$ cat src/rtl/karatsuba_pkg.sv
// Shared constants for the sequential Karatsuba multiplier and its benches.
package karatsuba_pkg;

  // Controller state encoding.
  localparam logic [2:0] StIdle    = 3'd0;
  localparam logic [2:0] StLoad    = 3'd1;
  localparam logic [2:0] StMul     = 3'd2;
  localparam logic [2:0] StMul0    = 3'd3;
  localparam logic [2:0] StMul1    = 3'd4;
  localparam logic [2:0] StMul2    = 3'd5;
  localparam logic [2:0] StCombine = 3'd6;
  localparam logic [2:0] StHold    = 3'd7;

  // Half operand width H.
  function automatic int unsigned half_w(input int unsigned w);
    return w / 2;
  endfunction

  // Sub-multiplier operand width M = H+1 (room for the carry of hi+lo).
  function automatic int unsigned sub_w(input int unsigned w);
    return w / 2 + 1;
  endfunction

  // Accept edge to the edge after which valid_out is high, three parallel units.
  function automatic int unsigned lat_par(input int unsigned w);
    return w / 2 + 5;
  endfunction

  // Same, with one time-shared unit.
  function automatic int unsigned lat_seq(input int unsigned w);
    return 3 * (w / 2) + 11;
  endfunction

endpackage

$ cat src/rtl/mult_seq.sv
// Radix-2 shift-add unsigned multiplier. A start pulse loads the operands; M cycles
// later done pulses for one cycle with the 2M-bit product on p.
module mult_seq #(
  parameter int unsigned M = 33
) (
  input  logic           clk,
  input  logic           rst,
  input  logic           start,
  input  logic [M-1:0]   a,
  input  logic [M-1:0]   b,
  output logic           done,
  output logic [2*M-1:0] p
);

  localparam int unsigned CW = $clog2(M + 1);

  logic [2*M-1:0] acc_q, acc_d;
  logic [2*M-1:0] mcand_q, mcand_d;
  logic [M-1:0]   mplier_q, mplier_d;
  logic [CW-1:0]  cnt_q, cnt_d;
  logic           done_q, done_d;

  // One multiplier bit per cycle; done fires on the step that consumes the last bit.
  always_comb begin
    acc_d    = acc_q;
    mcand_d  = mcand_q;
    mplier_d = mplier_q;
    cnt_d    = cnt_q;
    done_d   = 1'b0;
    if (start) begin
      acc_d    = '0;
      mcand_d  = {{M{1'b0}}, a};
      mplier_d = b;
      cnt_d    = CW'(M);
    end else if (cnt_q != '0) begin
      if (mplier_q[0]) begin
        acc_d = acc_q + mcand_q;
      end
      mcand_d  = mcand_q << 1;
      mplier_d = mplier_q >> 1;
      cnt_d    = cnt_q - CW'(1);
      done_d   = (cnt_q == CW'(1));
    end
  end

  // Datapath and control registers.
  always_ff @(posedge clk or posedge rst) begin
    if (rst) begin
      acc_q    <= '0;
      mcand_q  <= '0;
      mplier_q <= '0;
      cnt_q    <= '0;
      done_q   <= 1'b0;
    end else begin
      acc_q    <= acc_d;
      mcand_q  <= mcand_d;
      mplier_q <= mplier_d;
      cnt_q    <= cnt_d;
      done_q   <= done_d;
    end
  end

  assign done = done_q;
  assign p    = acc_q;

endmodule

$ cat src/rtl/karatsuba_mul_seq.sv
// Sequential one-level Karatsuba multiplier with signed/unsigned mode and a
// valid/ready result hold. z0 = lo*lo, z1 = hi*hi, z2 = (hi+lo)*(hi+lo).
module karatsuba_mul_seq
  import karatsuba_pkg::*;
#(
  parameter int unsigned WIDTH    = 64,
  parameter int unsigned PARALLEL = 1
) (
  input  logic               clk,
  input  logic               rst,
  input  logic               start,
  input  logic               signed_mode,
  input  logic [WIDTH-1:0]   A,
  input  logic [WIDTH-1:0]   B,
  output logic               busy,
  output logic [2*WIDTH-1:0] P,
  output logic               valid_out,
  input  logic               ready_in
);

  localparam int unsigned H  = half_w(WIDTH);
  localparam int unsigned M  = sub_w(WIDTH);
  localparam int unsigned ZW = 2 * M;
  localparam int unsigned PW = 2 * WIDTH;

  logic [2:0]       state_q, state_d;
  logic             mstart_q, mstart_d;
  logic [WIDTH-1:0] a_q, b_q;
  logic             signed_q;
  logic             neg_q;
  logic [H-1:0]     a_lo_q, a_hi_q, b_lo_q, b_hi_q;
  logic [H:0]       sa_q, sb_q;
  logic [ZW-1:0]    z0_q, z1_q, z2_q;
  logic [ZW-1:0]    z0_in, z1_in, z2_in;
  logic             mul_done;
  logic [PW-1:0]    p_q;
  logic             valid_q;

  logic [WIDTH-1:0] mag_a, mag_b;
  logic [ZW-1:0]    mid;
  logic [PW-1:0]    mag, result;

  // Next state and the one-cycle start pulse towards the sub-multipliers.
  always_comb begin
    state_d  = state_q;
    mstart_d = 1'b0;
    case (state_q)
      StIdle: if (start) state_d = StLoad;
      StLoad: begin
        mstart_d = 1'b1;
        state_d  = (PARALLEL != 0) ? StMul : StMul0;
      end
      StMul:  if (mul_done) state_d = StCombine;
      StMul0: if (mul_done) begin
        state_d  = StMul1;
        mstart_d = 1'b1;
      end
      StMul1: if (mul_done) begin
        state_d  = StMul2;
        mstart_d = 1'b1;
      end
      StMul2:    if (mul_done) state_d = StCombine;
      StCombine: state_d = StHold;
      StHold:    if (ready_in) state_d = StIdle;
      default:   state_d = StIdle;
    endcase
  end

  // Controller state.
  always_ff @(posedge clk or posedge rst) begin
    if (rst) begin
      state_q  <= StIdle;
      mstart_q <= 1'b0;
    end else begin
      state_q  <= state_d;
      mstart_q <= mstart_d;
    end
  end

  // Magnitudes; the most-negative value maps to 2^(WIDTH-1) without overflow.
  always_comb begin
    mag_a = (signed_q && a_q[WIDTH-1]) ? (~a_q + WIDTH'(1)) : a_q;
    mag_b = (signed_q && b_q[WIDTH-1]) ? (~b_q + WIDTH'(1)) : b_q;
  end

  // Operand capture at accept, then halves and H+1-bit sums in LOAD.
  always_ff @(posedge clk or posedge rst) begin
    if (rst) begin
      a_q      <= '0;
      b_q      <= '0;
      signed_q <= 1'b0;
      neg_q    <= 1'b0;
      a_lo_q   <= '0;
      a_hi_q   <= '0;
      b_lo_q   <= '0;
      b_hi_q   <= '0;
      sa_q     <= '0;
      sb_q     <= '0;
    end else if (state_q == StIdle && start) begin
      a_q      <= A;
      b_q      <= B;
      signed_q <= signed_mode;
    end else if (state_q == StLoad) begin
      neg_q  <= signed_q & (a_q[WIDTH-1] ^ b_q[WIDTH-1]);
      a_lo_q <= mag_a[H-1:0];
      a_hi_q <= mag_a[WIDTH-1:H];
      b_lo_q <= mag_b[H-1:0];
      b_hi_q <= mag_b[WIDTH-1:H];
      sa_q   <= {1'b0, mag_a[WIDTH-1:H]} + {1'b0, mag_a[H-1:0]};
      sb_q   <= {1'b0, mag_b[WIDTH-1:H]} + {1'b0, mag_b[H-1:0]};
    end
  end

  if (PARALLEL != 0) begin : g_par
    logic [2:0] done_v;

    mult_seq #(.M(M)) u_z0 (
      .clk  (clk),
      .rst  (rst),
      .start(mstart_q),
      .a    ({1'b0, a_lo_q}),
      .b    ({1'b0, b_lo_q}),
      .done (done_v[0]),
      .p    (z0_in)
    );

    mult_seq #(.M(M)) u_z1 (
      .clk  (clk),
      .rst  (rst),
      .start(mstart_q),
      .a    ({1'b0, a_hi_q}),
      .b    ({1'b0, b_hi_q}),
      .done (done_v[1]),
      .p    (z1_in)
    );

    mult_seq #(.M(M)) u_z2 (
      .clk  (clk),
      .rst  (rst),
      .start(mstart_q),
      .a    (sa_q),
      .b    (sb_q),
      .done (done_v[2]),
      .p    (z2_in)
    );

    assign mul_done = &done_v;
  end else begin : g_seq
    logic [M-1:0]  op_a, op_b;
    logic [ZW-1:0] prod;

    // Operand mux; the unit samples it on the edge after each start pulse is raised.
    always_comb begin
      op_a = {1'b0, a_lo_q};
      op_b = {1'b0, b_lo_q};
      if (state_q == StMul1) begin
        op_a = {1'b0, a_hi_q};
        op_b = {1'b0, b_hi_q};
      end else if (state_q == StMul2) begin
        op_a = sa_q;
        op_b = sb_q;
      end
    end

    mult_seq #(.M(M)) u_z (
      .clk  (clk),
      .rst  (rst),
      .start(mstart_q),
      .a    (op_a),
      .b    (op_b),
      .done (mul_done),
      .p    (prod)
    );

    assign z0_in = prod;
    assign z1_in = prod;
    assign z2_in = prod;
  end

  // Partial products are captured while the matching done is high.
  always_ff @(posedge clk or posedge rst) begin
    if (rst) begin
      z0_q <= '0;
      z1_q <= '0;
      z2_q <= '0;
    end else if (mul_done) begin
      case (state_q)
        StMul: begin
          z0_q <= z0_in;
          z1_q <= z1_in;
          z2_q <= z2_in;
        end
        StMul0:  z0_q <= z0_in;
        StMul1:  z1_q <= z1_in;
        StMul2:  z2_q <= z2_in;
        default: ;
      endcase
    end
  end

  // Recombination; mid is non-negative and fits in 2H+2 bits.
  always_comb begin
    mid    = z2_q - z1_q - z0_q;
    mag    = (PW'(z1_q) << WIDTH) + (PW'(mid) << H) + PW'(z0_q);
    result = neg_q ? (~mag + PW'(1)) : mag;
  end

  // Result register and valid; P keeps its value after the handshake.
  always_ff @(posedge clk or posedge rst) begin
    if (rst) begin
      p_q     <= '0;
      valid_q <= 1'b0;
    end else if (state_q == StCombine) begin
      p_q     <= result;
      valid_q <= 1'b1;
    end else if (state_q == StHold && ready_in) begin
      valid_q <= 1'b0;
    end
  end

  assign busy      = (state_q != StIdle);
  assign P         = p_q;
  assign valid_out = valid_q;

endmodule

$ cat config.mk
export PLATFORM = ihp-sg13g2
export DESIGN_NAME = karatsuba_mul_seq
export DESIGN_NICKNAME = d
export VERILOG_FILES = /design/src/rtl/karatsuba_pkg.sv /design/src/rtl/mult_seq.sv /design/src/rtl/karatsuba_mul_seq.sv
export SDC_FILE = /design/constraint.sdc
export NUM_CORES = 2
export LEC_CHECK = 0
export ABC_AREA = 0
export BUFFER_PORTS_ARGS = -buffer_cell sg13g2_buf_2
export CORE_MARGIN = 25
export CORE_UTILIZATION = 55
export CTS_CLUSTER_DIAMETER = 40
export DETAILED_ROUTE_END_ITERATION = 6
export PLACE_DENSITY = 0.73
export SLEW_MARGIN = 20
export SYNTH_ARGS = -nofsm -noshare
export SYNTH_HDL_FRONTEND = slang
export SYNTH_HIERARCHICAL = 1
export SYNTH_SLANG_ARGS = --single-unit
$ cat constraint.sdc
create_clock -name clk -period 34.5 [get_ports clk]
set_input_delay 3.45 -clock clk [delete_from_list [all_inputs] [get_ports clk]]
set_output_delay 3.45 -clock clk [all_outputs]
set_load 0.01 [all_outputs]
==> summary.md <==
| Metric | Value |
|---|---|
| Synth top area cells | dfrbpq_1 36%, xnor2_1 8.3%, o21ai_1 7.1% |
| CTS sink count | between 1k and 1.5k |
| Crit path capture type | flop |
| Max layer used | Metal5 |
| Cell count after synthesis | ~12k |
| Final Core Density | 60.7% |
| Largest area contributor in the netlist | dfrbpq_1 |
| Switching Share | ~15% |
| Post-route ant nets | 0 |
| CTS max path bufs | 4 |
| Critical path depth | 30 |
| RSZ-0062 raised after global routing | false |
| Metal3 routed WL | 167000 µm |
| Wirelength, routed | approximately 360000 µm |
| Core area | ~0.29 mm² |
| Gr ovfl total | 0 |
| Register area share after synthesis | a little over a third |
| Initial Util | a little under three fifths |
| Worst vdd ir | around 1.2 mV |
| H-tree depth reported by CTS | 6 |
| Synth Flop Type | dfrbpq_1 |
| Clock group share of total power | 54.0% |
| Antenna Cells | 0 |
| WL per Instance | between 30 and 40 µm |
| YS warnings | 6 |
| Max-fanout violation count | 1 |
| DPL Wire Length | between 200000 and 300000 µm |
| Hold Path Depth | 2 |
| Final hold violations | 0 |
| CTS Buf Count | 311 |
| Failing checks | fanout limit |
| Iteration-0 DRC count of the detailed router | between 6k and 7k |
| First-pass GRT wire length | 543000 µm |
| Gate power share | 0.7% |
| RePlAce Congestion | around 0.55 |
| Largest net degree at the start of global routing | 17 |
| Vias in the first global route | 77.1k |
| R2R cell count | 30 |
| Residual DRC | 0 |
| Die H | 588 µm |
| Max transition margin | 70.8% |
| Worst EP required | 34.82 ns |
| Worst Skew | roughly 0.025 ns |
| Syn Area/Cell | around 14 µm² |
| Worst-skew pair later-pin latency | between 0.4 and 0.5 ns |
| Slowest cell on crit path | nor4_2 |
| Cell area after synthesis | roughly 0.16 mm² |
| Synth top area share | between 30% and 40% |
| CTS tree | done |
| Tcrit/Tclk final | 21.4% |
| Top cell by count, worst path | nor4_2 |
| Tap Count | 0 |
| Actual slew at the worst max-slew pin | between 0.7 and 0.8 ns |
| Post-synthesis register bit count | about 1.2k |
| Fin crit period | ~7.4 ns |
| Die W | ~590 µm |
| Reg clk slew, reported paths | about 0.020 ns |
| Switch Pwr | just over 600 µW |
| GRT Total Usage | around an eighth |
| Unique masters post-synth | 42 |
| WL Metal4 | around 26000 µm |
| Critical path class | flop to flop |
| Worst min path class | flop to flop |
| Placement row count | 141 |
| Nets | approximately 12k |
| Root Driver | buf_16 |
| CP startpoint kind | flop |
| I/O pin count | between 200 and 300 |
| Setup Fix Bufs, Post-CTS | 0 |
| FILL cells | roughly 15k |
| Cell Pwr Density | between 20 and 25 mW/mm² |
| Drt pass-1 iters | 6 |
| P&R area growth vs syn | 9.18% |
| Static leakage power | 8.19 µW |
| # setup viols final | 0 |
| Vias | 80.1k |
| Final Max Slew Viols | 0 |
| Cell family contributing the most delay on the critical path | simple AND/OR/NAND/NOR gates |
| CP Max Fanout | 8 |
| Initial antenna violation count | 2 |
| Buf+Inv Stages, Crit Path | 1 |
| Vias/cell | roughly 6.8 |
| MaxCap Viol Count | 0 |
| Most common library cells after synthesis | 1433 x nand2_1, 1244 x o21ai_1, 1171 x dfrbpq_1 |
| Post_cts resized | 0 |
| Hold_buf cts | 0 |
| WL Metal2 | ~170000 µm |
| Area taken by multi-input logic gates | between 0.08 and 0.09 mm² |
| Fraction of layout cells with a size suffix above 1 | under 10% |
| Arr. time, crit path | about 7.7 ns |
| F_max | approximately 140 MHz |
| Sequential Power Share | around 45% |
| Port buffer count | 262 |
| Critical Path Max Stage Delay | ~0.49 ns |
| FF+latch area | between 0.05 and 0.06 mm² |
| Run status | complete, but fails checks |
| Total negative setup slack | 0 ns |
| Internal Power | between 3000 and 4000 µW |
| Most numerous cell in the Yosys netlist | nand2_1 |
| Die ar. | ~0.35 mm² |
worst reg2reg max path: cells and delay by family, from the launching register on:
family | cells | stage delay (ns)
multiplexers | 1 | 0.17
AO/OA/AOI/OAI | 9 | 2.19
buffers and inverters | 1 | 0.21
XOR/XNOR | 1 | 0.18
AND/OR/NAND/NOR | 18 | 4.28
flip-flops | 1 | 0.24
layout by cell type, fill, tap and decap left out, types with 106 or more instances in the layout:
master / count
nand2b_1: 210
or2_1: 204
a22oi_1: 148
nand2_1: 1433
or3_1: 106
nor4_1: 130
inv_1: 400
a21oi_1: 810
nor2b_1: 172
buf_16: 360
a21o_1: 181
a221oi_1: 163
o21ai_1: 1244
nand4_1: 137
nand3_1: 269
xnor2_1: 909
xor2_1: 336
buf_2: 262
dfrbpq_1: 1171
and2_1: 414
buf_1: 841
nor3_1: 221
mux2_1: 357
nor2_1: 898
power groups by stage:
stage | registers, µW | clock network (µW) | logic [µW]
3_5_place_dp | 1850 | 0 | 28.8
6_report | 1840 | 2190 | 28.9
2_1_floorplan | 1890 | 0 | 13.9
4_1_cts | 1840 | 2180 | 29.0
5_1_grt | 1840 | 2250 | 31.4
3_3_place_gp | 1850 | 0 | 28.1
layout make-up:
| type | count | share of cell area (%) |
|---|---|---|
| repair buffers | 1103 | 4.88 |
| clock buffers | 392 | 9.83 |
| flip-flops and latches | 1171 | 33.0 |
| clock inverters | 89 | 0.371 |
| multi-input cells | 8627 | 50.7 |
| tie cells | 4 | 0.0167 |
| inverters | 364 | 1.14 |
flip-flops by register name, summed over array words and instances, names as in the netlist, 64 cells and up:
signal,count
P,128
a_q,64
b_q,64
g_par.u_z0/mcand_q,66
g_par.u_z0/p,66
g_par.u_z1/mcand_q,66
g_par.u_z1/p,66
g_par.u_z2/mcand_q,66
g_par.u_z2/p,66
z0_q,66
z1_q,66
z2_q,66
through the flow:
step / std cells / worst slack [ns] / total power (µW) / hold slack, ns / cell area, µm²
6_report: 11750 / 27.11 / 4060 / 0.275 / 174000
3_5_place_dp: 11269 / 27.37 / 1880 / 0.275 / 156000
5_1_grt: 11750 / 26.58 / 4120 / 0.219 / 174000
2_1_floorplan: 11513 / 19.86 / 1910 / 0.260 / 159000
3_3_place_gp: 11269 / 27.47 / 1880 / 0.271 / 156000
4_1_cts: 11750 / 27.27 / 4050 / 0.281 / 174000
metal layers:
metal / up-vias / GRT usage, %
Metal1: 39608 / -
Metal2: 37190 / 29.7
Metal3: 3216 / 21.9
Metal4: 90 / 1.08
Metal5: - / 0.0126
cell families after synthesis:
kind of cell	Yosys count	synth area share [%]
AND/OR/NAND/NOR	4454	24.1
XOR/XNOR	1245	11.4
multiplexers	358	4.08
AO/OA/AOI/OAI	2570	15.9
other	1	0.00456
buffers and inverters	1711	8.54
flip-flops	1171	36.0
worst paths after layout:
kind | startpoint | to | slack [ns]
setup / recovery | z1_q[0]$_DFFE_PP0P_ | P[127]$_DFFE_PP0P_ | 27.11
hold / removal | P[65]$_DFFE_PP0P_ | P[65]$_DFFE_PP0P_ | 0.28
setup reg to reg | z1_q[0]$_DFFE_PP0P_ | P[127]$_DFFE_PP0P_ | 27.11
max in group asynchronous | rst | P[17]$_DFFE_PP0P_ | 29.12
min in group asynchronous | rst | g_par.u_z0/mplier_q[30]$_DFFE_PP0P_ | 3.38
hold reg to reg | P[65]$_DFFE_PP0P_ | P[65]$_DFFE_PP0P_ | 0.28
(Power assumes the default switching activity.)
